===== config.mk =====
export PLATFORM = ihp-sg13g2
export DESIGN_NAME = snn_inference_sequencer
export DESIGN_NICKNAME = d
export VERILOG_FILES = /design/src/rtl/snn_ctrl_pkg.sv /design/src/rtl/rate_encoder.sv /design/src/rtl/snn_inference_sequencer.sv
export SDC_FILE = /design/constraint.sdc
export NUM_CORES = 1
export LEC_CHECK = 0
export ABC_AREA = 1
export BUFFER_PORTS_ARGS = -buffer_cell sg13g2_buf_2
export CORE_MARGIN = 24
export CORE_UTILIZATION = 48
export CTS_BUF_LIST = sg13g2_buf_8
export DETAILED_ROUTE_END_ITERATION = 10
export PLACE_DENSITY_LB_ADDON = 0.3
export SYNTH_ARGS = -nofsm -noshare
export SYNTH_HDL_FRONTEND = slang
export SYNTH_HIERARCHICAL = 1
export SYNTH_SLANG_ARGS = --single-unit

===== constraint.sdc =====
create_clock -name CLK -period 2.18 [get_ports CLK]
set_clock_uncertainty 0.1 [all_clocks]
set_input_delay 0.327 -clock CLK [delete_from_list [all_inputs] [get_ports CLK]]
set_output_delay 0.327 -clock CLK [all_outputs]
set_load 0.005 [all_outputs]

===== src/rtl/snn_ctrl_pkg.sv =====
// Shared parameters, sequencer state encoding and rate-coding threshold helper
// for the SNN inference sequencer.
package snn_ctrl_pkg;

    localparam int unsigned IMAGE_SIZE      = 256;
    localparam int unsigned IMAGE_SIZE_BITS = 8;
    localparam int unsigned PIXEL_MAX_VALUE = 255;
    localparam int unsigned PIXEL_BITS      = 8;
    localparam int unsigned NUM_STEPS       = 4;
    localparam int unsigned DIGIT_BITS      = 8;

    localparam int unsigned STEP_BITS = (NUM_STEPS > 1) ? $clog2(NUM_STEPS) : 1;
    localparam int unsigned THR_BITS  = PIXEL_BITS + 1;
    localparam int unsigned STEP      = (PIXEL_MAX_VALUE + 1) / NUM_STEPS;

    typedef enum logic [2:0] {
        IDLE,
        CLEAR,
        READ,
        EVAL,
        SEND,
        NEXT,
        TSEND,
        WAIT
    } seq_state_t;

    // Threshold falls by STEP each timestep so brighter pixels spike earlier and more often.
    function automatic logic [THR_BITS-1:0] spike_thr(input logic [STEP_BITS-1:0] t);
        spike_thr = THR_BITS'(PIXEL_MAX_VALUE + 1) - THR_BITS'((32'(t) + 32'd1) * STEP);
    endfunction

endpackage


===== src/rtl/rate_encoder.sv =====
// Deterministic threshold rate coder: decides whether a pixel spikes at a timestep.
module rate_encoder
    import snn_ctrl_pkg::*;
(
    input  logic [PIXEL_BITS-1:0] pixel,
    input  logic [STEP_BITS-1:0]  step,
    output logic                  spike_c
);

    assign spike_c = (pixel != '0) && ({1'b0, pixel} >= spike_thr(step));

endmodule


===== src/rtl/snn_inference_sequencer.sv =====
// Sequences one SNN inference per image: clear core, stream rate-coded spikes for
// NUM_STEPS timesteps, then hand the core's classification back to the AXI side.
module snn_inference_sequencer
    import snn_ctrl_pkg::*;
(
    input  logic                       CLK,
    input  logic                       RST,
    input  logic                       NEW_IMAGE,
    output logic [IMAGE_SIZE_BITS-1:0] IMG_RADDR,
    input  logic [PIXEL_BITS-1:0]      IMG_RDATA,
    output logic                       CORE_CLR,
    output logic [IMAGE_SIZE_BITS-1:0] SPK_ADDR,
    output logic                       SPK_TS_END,
    output logic                       SPK_VALID,
    input  logic                       SPK_READY,
    input  logic                       CORE_DONE,
    input  logic [DIGIT_BITS-1:0]      CORE_DIGIT,
    output logic                       COPROCESSOR_RDY,
    output logic [DIGIT_BITS-1:0]      INFERED_DIGIT,
    output logic                       BUSY
);

    localparam logic [IMAGE_SIZE_BITS-1:0] ADDR_LAST = IMAGE_SIZE_BITS'(IMAGE_SIZE - 1);
    localparam logic [STEP_BITS-1:0]       T_LAST    = STEP_BITS'(NUM_STEPS - 1);

    seq_state_t                 state, state_next;
    logic [IMAGE_SIZE_BITS-1:0] addr, addr_next;
    logic [STEP_BITS-1:0]       t, t_next;
    logic                       pending, pending_next;
    logic                       nimg_q;
    logic                       start;
    logic                       spike_c;

    logic [IMAGE_SIZE_BITS-1:0] raddr_next;
    logic                       clr_next;
    logic [IMAGE_SIZE_BITS-1:0] spk_addr_next;
    logic                       ts_end_next;
    logic                       valid_next;
    logic                       rdy_next;
    logic [DIGIT_BITS-1:0]      digit_next;
    logic                       busy_next;

    assign start = NEW_IMAGE & ~nimg_q;

    rate_encoder u_rate_encoder (
        .pixel   (IMG_RDATA),
        .step    (t),
        .spike_c (spike_c)
    );

    // State, counters and all registered outputs.
    always_ff @(posedge CLK or posedge RST) begin
        if (RST) begin
            state           <= IDLE;
            addr            <= '0;
            t               <= '0;
            pending         <= 1'b0;
            nimg_q          <= 1'b0;
            IMG_RADDR       <= '0;
            CORE_CLR        <= 1'b0;
            SPK_ADDR        <= '0;
            SPK_TS_END      <= 1'b0;
            SPK_VALID       <= 1'b0;
            COPROCESSOR_RDY <= 1'b0;
            INFERED_DIGIT   <= '0;
            BUSY            <= 1'b0;
        end else begin
            state           <= state_next;
            addr            <= addr_next;
            t               <= t_next;
            pending         <= pending_next;
            nimg_q          <= NEW_IMAGE;
            IMG_RADDR       <= raddr_next;
            CORE_CLR        <= clr_next;
            SPK_ADDR        <= spk_addr_next;
            SPK_TS_END      <= ts_end_next;
            SPK_VALID       <= valid_next;
            COPROCESSOR_RDY <= rdy_next;
            INFERED_DIGIT   <= digit_next;
            BUSY            <= busy_next;
        end
    end

    // Next state; outputs are derived from the state being entered so they register cleanly.
    always_comb begin
        state_next    = state;
        addr_next     = addr;
        t_next        = t;
        pending_next  = pending | (start & (state != IDLE));
        raddr_next    = IMG_RADDR;
        spk_addr_next = SPK_ADDR;
        ts_end_next   = SPK_TS_END;
        rdy_next      = COPROCESSOR_RDY;
        digit_next    = INFERED_DIGIT;

        case (state)
            IDLE: begin
                if (start || pending) begin
                    state_next   = CLEAR;
                    pending_next = 1'b0;
                    rdy_next     = 1'b0;
                end
            end
            CLEAR: begin
                t_next     = '0;
                addr_next  = '0;
                state_next = READ;
            end
            READ: state_next = EVAL;
            EVAL: begin
                if (spike_c) begin
                    state_next    = SEND;
                    spk_addr_next = addr;
                    ts_end_next   = 1'b0;
                end else begin
                    state_next = NEXT;
                end
            end
            SEND: begin
                if (SPK_READY) state_next = NEXT;
            end
            NEXT: begin
                if (addr == ADDR_LAST) begin
                    state_next    = TSEND;
                    spk_addr_next = '0;
                    ts_end_next   = 1'b1;
                end else begin
                    addr_next  = addr + IMAGE_SIZE_BITS'(1);
                    state_next = READ;
                end
            end
            TSEND: begin
                if (SPK_READY) begin
                    if (t == T_LAST) begin
                        state_next = WAIT;
                    end else begin
                        t_next     = t + STEP_BITS'(1);
                        addr_next  = '0;
                        state_next = READ;
                    end
                end
            end
            WAIT: begin
                if (CORE_DONE) begin
                    digit_next = CORE_DIGIT;
                    rdy_next   = 1'b1;
                    state_next = IDLE;
                end
            end
            default: state_next = IDLE;
        endcase

        if (state_next == READ) raddr_next = addr_next;
        clr_next   = (state_next == CLEAR);
        valid_next = (state_next == SEND) || (state_next == TSEND);
        busy_next  = (state_next != IDLE);
    end

endmodule


# Word level (Yosys, flattened, before mapping)
# Cells that the tools add are included.
dict set report classes {
  add_sub_neg 4
  n_mul 0
  n_div 0
  magnitude_cmp 1
  eq_ne 19
  shift 0
  mux 26
  n_bitwise 4
  reduce_logical 14
}
# op count
set op_table {}
lappend op_table {{$mux W8} 5}
lappend op_table {{$pmux W3 S8} 1}
lappend op_table {{$pmux W8 S3} 1}
lappend op_table {{$eq A3 B3 Y1 const B} 6}
lappend op_table {{$mux W3} 6}
lappend op_table {{$pmux W8 S2} 1}
lappend op_table {{$ne A2 B2 Y1 const B} 6}
lappend op_table {{$eq A3 B2 Y1 const B} 3}
lappend op_table {{$ge A8 B9 Y1} 1}
lappend op_table {{$reduce_and A3 Y1} 3}
lappend op_table {{$sub A9 B9 Y9 const A} 1}
lappend op_table {{$add A8 B1 Y8 const B} 1}
lappend op_table {{$eq A8 B8 Y1 const B} 1}
lappend op_table {{$reduce_bool A8 Y1} 1}
lappend op_table {{$mux W1} 7}
lappend op_table {{$eq A3 B1 Y1 const B} 2}
lappend op_table {{$reduce_bool A2 Y1} 3}
lappend op_table {{$reduce_bool A3 Y1} 2}
lappend op_table {{$mux W2} 2}
lappend op_table {{$pmux W1 S2} 2}
lappend op_table {{$pmux W2 S2} 1}
lappend op_table {{$add A2 B1 Y3 const B} 1}
lappend op_table {{$logic_not A3 Y1} 1}
lappend op_table {{$add A2 B1 Y2 const B} 1}
lappend op_table {{7 further kinds} 9}
dict set report word_totals {
  ff_bits 44
  latch_bits 0
  ramBits 0
  romBits 0
  inputBits 21
  out_inout_bits 29
  elab_cells 81
  n_memories 0
}

# Logic depth before layout (Yosys ltp)
# Gate-level depths: netlist of the first run.
dict set report depth {
  word_depth 8
  depth_mapped 13
}

# Hierarchy
# Netlist of the first run, hierarchy kept.
# mod instances cells_each area_each_um2 seq_area_each_um2
set modules_own_cells {}
lappend modules_own_cells {snn_inference_sequencer 1 203 3489.1 2155.5}
lappend modules_own_cells {rate_encoder 1 16 141.5 0.0}

# Worst setup path before layout of the first run
# OpenSTA, ideal clock, no wires.
dict set report synth_path {
  kind {input to register}
  startpoint {input IMG_RDATA[5]}
  endpoint {register IMG_RADDR[2]}
  arrival_time_ns 1.095
  path_slack_ns 0.866
  cell_stages 13
  path_buffers 0
  cell_sequence {inv_1 nand2_2 nor2_2 nand2_1 nand2_1 nand2_1 nor2_1 nor2_1 nor2b_1 nor2b_2 nand2_2 nand2_1 nand2_1}
}
dict set report synth_between {
  elab_chain_len 5
  word_cells_on_any_way 6
  classes_between {1 x order compare; 1 x eq/ne; 2 x mux; 2 x reduce/logical}
}
# element line
set synth_rtl {}
lappend synth_rtl {{start, declared} snn_inference_sequencer.sv:10} ;# input logic [PIXEL_BITS-1:0] IMG_RDATA,
lappend synth_rtl {{$ge A8 B9 Y1 / $reduce_bool A8 Y1 (equally long branches)} rate_encoder.sv:10} ;# assign spike_c = (pixel != '0) && ({1'b0, pixel} >= spike_thr(step));
lappend synth_rtl {{$logic_and A1 B1 Y1 (*)} rate_encoder.sv:10}
lappend synth_rtl {{net spike_c} snn_inference_sequencer.sv:32} ;# logic spike_c;
lappend synth_rtl {{$mux W1 (*)} snn_inference_sequencer.sv:111} ;# if (spike_c) begin
lappend synth_rtl {{$pmux W3 S8 (*)} snn_inference_sequencer.sv:96} ;# case (state)
lappend synth_rtl {{$eq A3 B2 Y1 (*)} snn_inference_sequencer.sv:153} ;# if (state_next == READ) raddr_next = addr_next;
lappend synth_rtl {{end signal, assigned} snn_inference_sequencer.sv:73} ;# IMG_RADDR <= raddr_next;
lappend synth_rtl {{end, declared} snn_inference_sequencer.sv:9} ;# output logic [IMAGE_SIZE_BITS-1:0] IMG_RADDR,
# The timed path passes the listed nets; every way through them passes the cells marked *.
# A chain may end at the register's enable or synchronous reset.

# Worst setup path after layout of the first run
dict set report layout_path {
  startpoint {register state[1]}
  endpoint {register IMG_RADDR[3]}
}
dict set report layout_between {
  elab_chain_len 3
  word_cells_on_any_way 15
  classes_between {8 x eq/ne; 6 x mux; 1 x reduce/logical}
}
# element line
set layout_rtl {}
lappend layout_rtl {{start, declared} snn_inference_sequencer.sv:26} ;# seq_state_t state, state_next;
lappend layout_rtl {{start signal, assigned} snn_inference_sequencer.sv:68} ;# state <= state_next;
lappend layout_rtl {{$eq A3 B3 Y1, or another cell as far along} snn_inference_sequencer.sv:96}
lappend layout_rtl {{$pmux W3 S8 (*)} snn_inference_sequencer.sv:96}
lappend layout_rtl {{net state_next[2]} snn_inference_sequencer.sv:26}
lappend layout_rtl {{$eq A3 B2 Y1 (*)} snn_inference_sequencer.sv:153}
# Marks and branches as above.

==> results of run 1 <==
==> power by group through the flow <==
stage               combinational, mW  sequential [mW]  clock [mW]
floorplan                       0.352             1.51           0
global placement                0.579             1.52           0
detailed placement              0.587             1.53           0
CTS                             0.593             1.52       0.519
global route                    0.666             1.53       0.553
finish                          0.580             1.51       0.507
==> per-layer routing <==
layer | vias up | part of all wire (%)
Metal4 | 0 | 0.93
Metal5 | - | 0
Metal3 | 10 | 47
Metal2 | 651 | 52
Metal1 | 863 | -
==> final cells by class <==
cell class / count / area, µm² / share of cell area (%)
Sequential cell: 44 / 2160 / 49.6
Clock buffer: 9 / 212 / 4.89
Timing Repair Buffer: 59 / 517 / 11.9
Multi-Input combinational cell: 140 / 1250 / 28.7
Clock inverter: 4 / 21.8 / 0.501
Inverter: 31 / 189 / 4.34
==> registers in the layout (all words and copies together), names as in the netlist <==
register and count:
IMG_RADDR 8, INFERED_DIGIT 8, SPK_ADDR 8, addr 8, state 3, t 2, BUSY 1, COPROCESSOR_RDY 1
CORE_CLR 1, SPK_TS_END 1, SPK_VALID 1, nimg_q 1, pending 1
==> logic make-up (layout without fill, tap and decap cells) <==
logic type | after synthesis | after routing | share of synthesized area (%)
AND/OR/NAND/NOR | 113 | 113 | 25.6
flip-flops | 44 | 44 | 59.4
buffers and inverters | 35 | 103 | 6.25
AO/OA/AOI/OAI | 19 | 19 | 4.75
multiplexers | 8 | 8 | 4.00
==> cells in the mapped netlist (3+ instances only) <==
library cell and count:
inv_4 3, dfrbpq_1 44, o21ai_1 11, nand2_1 61, a21oi_1 8, mux2_1 8
nor2_1 12, nand3_1 21, inv_1 26, nand2_2 5
==> critical path, delay by kind of cell (launching register included) <==
kind / cells / cell delay, ps
flip-flops: 1 / 260
buffers and inverters: 2 / 220
AND/OR/NAND/NOR: 8 / 750
==> stage by stage <==
| stage | std cells | setup slack [ps] | hold WS [ps] | cell area [µm²] | total power [mW] |
|---|---|---|---|---|---|
| final | 287 | 718 | 152 | 4340 | 2.60 |
| after global routing | 287 | 507 | 137 | 4340 | 2.75 |
| after CTS | 287 | 711 | 143 | 4340 | 2.63 |
| after detailed placement | 274 | 617 | 183 | 4110 | 2.11 |
| after global placement | 274 | 675 | 174 | 4110 | 2.10 |
| after floorplan | 219 | 777 | 171 | 3630 | 1.87 |
==> worst min-delay path by stage <==
| stage | startpoint | to | slack, ps | cells after the start |
|---|---|---|---|---|
| floorplan | pending | pending | 170 | 2 |
| global placement | IMG_RADDR[6] | IMG_RADDR[6] | 170 | 2 |
| detailed placement | IMG_RADDR[1] | IMG_RADDR[1] | 180 | 2 |
| CTS | NEW_IMAGE | nimg_q | 140 | 1 |
| global route | NEW_IMAGE | nimg_q | 140 | 1 |
| finish | NEW_IMAGE | nimg_q | 150 | 1 |
==> impl_metrics.json, run 1 <==
{
  "wl_metal2_um": 3330,
  "p_clk_share_pct": 19.5,
  "track_usage_pct": 5.05,
  "gr-usage-metal2_pct": 12.8,
  "worstPathMaxFanout": 8,
  "die_area_um2": 18200,
  "fin_util_pct": 60.1,
  "reg2regPathDepth": 10,
  "path_clk_slew_ps": 30,
  "layout_min_cycle_time_ps": 1460,
  "dr_wl_metal3_um": 2960,
  "cts-hold-fix-buffers": 0,
  "required_ps": 2130,
  "syn_inst": 219,
  "die_w_um": 135,
  "worstPathArrival_ps": 1410,
  "ys.warnings.count": 4,
  "cts_tree": "done",
  "gp_congestion": 0.517,
  "combPwrFrac_pct": 22.3,
  "period_share_pct": 67.1,
  "synth_seq_area_share_pct": 59.4,
  "dp_hpwl_um": 5170,
  "grt_busiest_layer": "Metal2",
  "final_cell_mix": "61 x nand2_1, 49 x buf_2, 44 x dfrbpq_1",
  "viasPerCell": 5.31,
  "worst_slew_pin_slew_ps": 332,
  "grt_pass1_wl_um": 10200,
  "p_sw_mw": 0.616,
  "pwr-share-seq_pct": 58.2,
  "tns_ps": 0,
  "avgSynthCellArea_um2": 16.6,
  "synth_top_area_share_pct": 59.4,
  "r2r_slack_ps": 720,
  "row_count": 22,
  "area_growth_syn_to_layout_pct": 19.6,
  "r2r_start": "state[1]",
  "drt_iter0_drc": 80,
  "boundaryPins": 50,
  "p_leak_nw": 202,
  "post-route-drc-count": 0,
  "hold_viol": 0,
  "finalSetupViolCount": 0,
  "start_kind": "register",
  "final_common_cell": "nand2_1",
  "relSlewSlack_pct": 86.7,
  "fp.dieH_um": 135,
  "clock_latency_ps": 170,
  "n_antenna_cell": 0,
  "worstReg2RegEnd": "IMG_RADDR[3]",
  "synth_area_um2": 3630,
  "cts-root-buf": "buf_8",
  "p_int_mw": 1.99,
  "synth_top_area_cell": "dfrbpq_1",
  "path_cells": "inv_4 -> nand2_2 -> nor2_2 -> nand4_1 -> buf_1 -> nand3_1 -> nor2b_2 -> nand2_2 -> nand2_1 -> nand2_1",
  "cp-endpoint": "IMG_RADDR[3]",
  "synth_area_leaders": "dfrbpq_1 59%, nand2_1 12%, nand3_1 5.2%",
  "io_buffer_count": 49,
  "synth_flop_cell": "dfrbpq_1",
  "status": "completed",
  "finalNetCount": 306,
  "fmax_mhz": 684,
  "cts_made_buffers": 9,
  "grt_pass1_vias": 1641,
  "postCtsSetupRepairBufs": 0,
  "drt-pass1-iter-count": 4,
  "grt.overflow.total": 0,
  "use_metal4_pct": 0,
  "cts_max_path_buffers": 2,
  "grt_util_metal3_pct": 8.00,
  "ir_drop_mv": 11.1,
  "slowest_delay_ps": 260,
  "routed-wl-metal4_um": 59,
  "cts-htree-levels": 3,
  "start_util_pct": 50.3,
  "core_area_um2": 7220,
  "antenna_found_initial": 0,
  "ys_ff_latch": 44,
  "critical_path_class": "register to register",
  "fanout_violations": 0,
  "drt-wirelength-per-cell_um": 22.1,
  "p_per_area_nw_per_um2": 599,
  "end_kind": "register",
  "grt_max_degree": 9,
  "ant_nets": 0,
  "crit_start": "state[1]",
  "cts-resized-gates": 0,
  "slew_viol_final": 0,
  "tapCellCount": 0,
  "n_fill_cell": 400,
  "critPathSlowestCell": "dfrbpq_1",
  "rsz0062_at_grt": "no",
  "hold_class": "input pin to register",
  "swShare_pct": 23.7,
  "drt-total-wl_um": 6350,
  "vias": 1524,
  "drv_cap": 0,
  "synth_fp_nets": 240,
  "ys_types": 23,
  "cts.sinks": 44,
  "drive_gt1_share_pct": 25.4
}
(Power assumes the default switching activity.)
==> run 2, diff against run 1 <==
clock period = 1.25 ns   (was 2.18 ns; I/O delays follow)
==> impl_metrics.json, run 2 (synthesis results as in run 1) <==
{
  "fin_util_pct": 64.9,
  "gr-usage-metal2_pct": 12.9,
  "fin_cells": 317,
  "tapCellCount": 0,
  "viasPerCell": 5.25,
  "drive_gt1_share_pct": 33.8,
  "hold_viol": 0,
  "swShare_pct": 24.8,
  "end_kind": "register",
  "worstPathArrival_ps": 1200,
  "clock_latency_ps": 170,
  "p_clk_share_pct": 18.2,
  "grt_max_degree": 9,
  "cts_made_buffers": 9,
  "total_power_mw": 4.89,
  "relSlewSlack_pct": 90.6,
  "combPwrFrac_pct": 27.7,
  "path_clk_slew_ps": 30,
  "worst_slew_pin_slew_ps": 235,
  "cts_max_path_buffers": 2,
  "grt_pass1_wl_um": 10300,
  "pwr-share-seq_pct": 54.1,
  "finalSetupViolCount": 1,
  "fmax_mhz": 799,
  "dpl_cell_area_um2": 4250,
  "die_w_um": 135,
  "vias": 1664,
  "gp_congestion": 0.514,
  "finalNetCount": 336,
  "use_metal4_pct": 0,
  "fp.dieH_um": 135,
  "start_kind": "register",
  "track_usage_pct": 5.22,
  "rsz0062_at_grt": "yes",
  "p_sw_mw": 1.21,
  "slew_viol_final": 0,
  "final_common_cell": "buf_2",
  "grt_pass1_vias": 1698,
  "final_cell_mix": "53 x buf_2, 51 x nand2_1, 40 x dfrbpq_1",
  "p_int_mw": 3.68,
  "required_ps": 1200,
  "place_ws_ps": -65.0,
  "ant_nets": 0,
  "grt.overflow.total": 0,
  "tns_ps": -1.12,
  "boundaryPins": 50,
  "status": "complete, but fails checks",
  "row_count": 22,
  "critical_path_class": "register to register",
  "grt_busiest_layer": "Metal2",
  "hold_class": "input pin to register",
  "worstPathMaxFanout": 8,
  "cts-root-buf": "buf_8",
  "cts_tree": "done",
  "post-route-drc-count": 0,
  "cts-htree-levels": 3,
  "start_util_pct": 50.3,
  "drv_cap": 0,
  "area_growth_syn_to_layout_pct": 29.2,
  "dp_hpwl_um": 5450,
  "layout_min_cycle_time_ps": 1250,
  "final_cell_area_um2": 4690,
  "finalWorstSetupSlack_ps": -1.12,
  "period_share_pct": 100,
  "antenna_found_initial": 0,
  "grt_util_metal3_pct": 8.45,
  "dp.cells": 292,
  "drt-wirelength-per-cell_um": 22.0,
  "n_antenna_cell": 0,
  "drt-pass1-iter-count": 4,
  "drt_iter0_drc": 93,
  "whs_ps": 18.6,
  "io_buffer_count": 49,
  "cts.sinks": 44,
  "core_area_um2": 7220,
  "drt-total-wl_um": 6980,
  "p_leak_nw": 187,
  "p_per_area_nw_per_um2": 1040,
  "n_fill_cell": 378,
  "fanout_violations": 0,
  "die_area_um2": 18200,
  "violations": "setup timing",
  "ir_drop_mv": 10.0
}
[run 2: cell count changes in the layout (fill, tap and decap cells not counted), sizes merged]
cell	change
buf	+30
[run 2: what timing repair did]
action / CTS / global route
pin swaps: 0 / 16
setup buffers: 0 / 12
gates cloned: 0 / 0
endpoints found under the setup margin: 9 / 21
hold buffers: 0 / 0
gates resized for setup: 3 / 29
[run 2: worst max-delay path: stages (launching register included)]
cell	delay, ps
dfrbpq_2	200
inv_2	40
a21oi_2	50
nand2_1	50
nand2_1	50
nor2_2	40
nor2_2	50
nor2b_2	110
nor2b_2	160
nand2_2	150
nand2_1	70
nand2_1	60
[run 2: layout make-up]
cell class                 count  area, µm²  share of cell area (%)
multi-input combinational    140       1330                    28.3
clock inverter                 4       21.8                   0.464
timing repair buffer          89        773                    16.5
clock buffer                   9        212                    4.52
inverter                      31        196                    4.18
sequential                    44       2160                    46.1
[run 2: path summary, 6_finish.rpt]
check / start / end / slack [ps] / depth (start not counted)
max: t[0] / IMG_RADDR[5] / -1 / 11
max reg2reg: t[0] / IMG_RADDR[5] / -1 / 11
max in group asynchronous: RST / pending / 590 / 3
min: NEW_IMAGE / nimg_q / 20 / 1
min in group asynchronous: RST / INFERED_DIGIT[4] / 170 / 2
min reg2reg: IMG_RADDR[6] / IMG_RADDR[6] / 180 / 2
[run 2: metal layers]
metal / up-vias / wire length [µm]
Metal3: 24 / 3090
Metal5: - / 0
Metal1: 927 / -
Metal4: 0 / 98
Metal2: 713 / 3780
[run 2: power groups by stage]
stage | registers, mW | clock network, mW | logic (mW)
floorplan | 2.64 | 0 | 0.614
global placement | 2.62 | 0 | 1.16
detailed placement | 2.64 | 0 | 1.18
CTS | 2.63 | 0.905 | 1.20
global route | 2.68 | 0.963 | 1.52
finish | 2.65 | 0.890 | 1.35
==> run 3, diff against run 2 <==
CORE_MARGIN = 35   (was 24)
==> impl_metrics.json, run 3 (synthesis results as in run 1) <==
{
  "status": "completed",
  "required_ps": 1210,
  "grt.overflow.total": 0,
  "drt-total-wl_um": 7070,
  "total_power_mw": 4.90,
  "cts-hold-fix-buffers": 0,
  "worst_slew_pin_slew_ps": 237,
  "area_growth_syn_to_layout_pct": 29.3,
  "final_common_cell": "buf_2",
  "slew_viol_final": 0,
  "drt-pass1-iter-count": 4,
  "cts.sinks": 44,
  "multi_input_area_um2": 1360,
  "p_per_area_nw_per_um2": 1040,
  "grt_pass1_wl_um": 10400,
  "rsz0062_at_grt": "yes",
  "cts-htree-levels": 3,
  "fin_util_pct": 65.0,
  "cts_tree": "done",
  "cts_max_path_buffers": 2,
  "gp_congestion": 0.536,
  "drt_iter0_drc": 39,
  "regArea_um2": 2160,
  "n_fill_cell": 371,
  "cp-endpoint": "IMG_RADDR[0]",
  "viasPerCell": 5.19,
  "worstPathArrival_ps": 1150,
  "path_clk_slew_ps": 30,
  "dp_hpwl_um": 5690,
  "hold_depth": 1,
  "drt-wirelength-per-cell_um": 22.7,
  "io_buffer_count": 49,
  "worstReg2RegEnd": "IMG_RADDR[0]",
  "end_kind": "register",
  "drive_gt1_share_pct": 38.6,
  "vias": 1614,
  "dpl_cell_area_um2": 4260,
  "drv_cap": 0,
  "r2r_start": "t[0]",
  "die_area_um2": 24600,
  "cts_made_buffers": 9,
  "worstPathMaxFanout": 8,
  "cts-root-buf": "buf_8",
  "finalSetupViolCount": 0,
  "tapCellCount": 0,
  "row_count": 22,
  "ant_nets": 0,
  "start_util_pct": 50.3,
  "critical_path_class": "register to register",
  "r2r_slack_ps": 50,
  "p_leak_nw": 186,
  "fp.dieH_um": 157,
  "clock_latency_ps": 170,
  "fanout_violations": 0,
  "fmax_mhz": 835,
  "finalNetCount": 330,
  "grt_pass1_vias": 1656,
  "start_kind": "register",
  "n_antenna_cell": 0,
  "final_cell_area_um2": 4700,
  "period_share_pct": 95.8,
  "die_w_um": 157,
  "final_cell_mix": "56 x buf_2, 40 x nand2_1, 39 x dfrbpq_1",
  "track_usage_pct": 3.88,
  "post-route-drc-count": 0,
  "hold_class": "input pin to register",
  "ir_drop_mv": 10.3,
  "antenna_found_initial": 0,
  "layout_min_cycle_time_ps": 1200,
  "relSlewSlack_pct": 90.6,
  "reg2regPathDepth": 11,
  "hold_viol": 0,
  "core_area_um2": 7220,
  "boundaryPins": 50,
  "grt_max_degree": 9,
  "crit_start": "t[0]"
}
## run 3: changes by cell type in the layout (fill, tap and decap cells not counted), sizes merged
cell  delta
buf      -6
## run 3: stage by stage
| step | hold WS, ps | setup WS (ps) | cells | TNS, ps |
|---|---|---|---|---|
| after CTS | 4.94 | 5.58 | 307 | 0 |
| after detailed placement | 180 | -80.6 | 293 | -729 |
| after global routing | 6.32 | -27.1 | 311 | -284 |
| after global placement | 174 | -47.8 | 293 | -353 |
| after floorplan | 120 | 44.1 | 219 | 0 |
| final | 21.7 | 52.8 | 311 | 0 |
## run 3: power by group
part	internal (mW)	total, mW	switching [mW]
logic	0.665	1.37	0.704
registers	2.50	2.65	0.148
clock network	0.538	0.889	0.351
total	3.70	4.90	1.20
## run 3: what timing repair did
action / in CTS / in global routing
setup buffers: 1 / 4
setup endpoints to repair: 16 / 18
resized for setup: 5 / 34
pin swaps: 1 / 14
## run 3: final cells by class
class	count	area share, %
Sequential cell	44	46.1
Multi-Input combinational cell	140	28.9
Timing Repair Buffer	83	15.8
Clock buffer	9	4.52
Inverter	31	4.21
Clock inverter	4	0.464
## run 3: critical path, stage by stage, from the launching register on
cell and delay (ps):
dfrbpq_2 190, buf_2 90, nand2_2 50, nand2b_1 80
nand3_1 50, nand2_1 60, nor2b_2 60, nor2b_2 150
nand2_2 80, buf_8 100, nand2_1 30, nand2_1 40
## run 3: worst min-delay path by stage
stage	startpoint	end	slack [ps]
floorplan	NEW_IMAGE	nimg_q	120
global placement	SPK_TS_END	SPK_TS_END	170
detailed placement	IMG_RADDR[3]	IMG_RADDR[3]	180
CTS	NEW_IMAGE	nimg_q	5
global route	NEW_IMAGE	nimg_q	6
finish	NEW_IMAGE	nimg_q	20
## run 3: per-layer routing
layer | track usage, % | vias to the layer above | wire length [µm] | part of all wire [%]
Metal4 | 0 | 0 | 18 | 0.25
Metal1 | - | 919 | - | -
Metal2 | 9.03 | 687 | 3640 | 52
Metal3 | 6.72 | 8 | 3400 | 48
Metal5 | 0 | - | 0 | 0
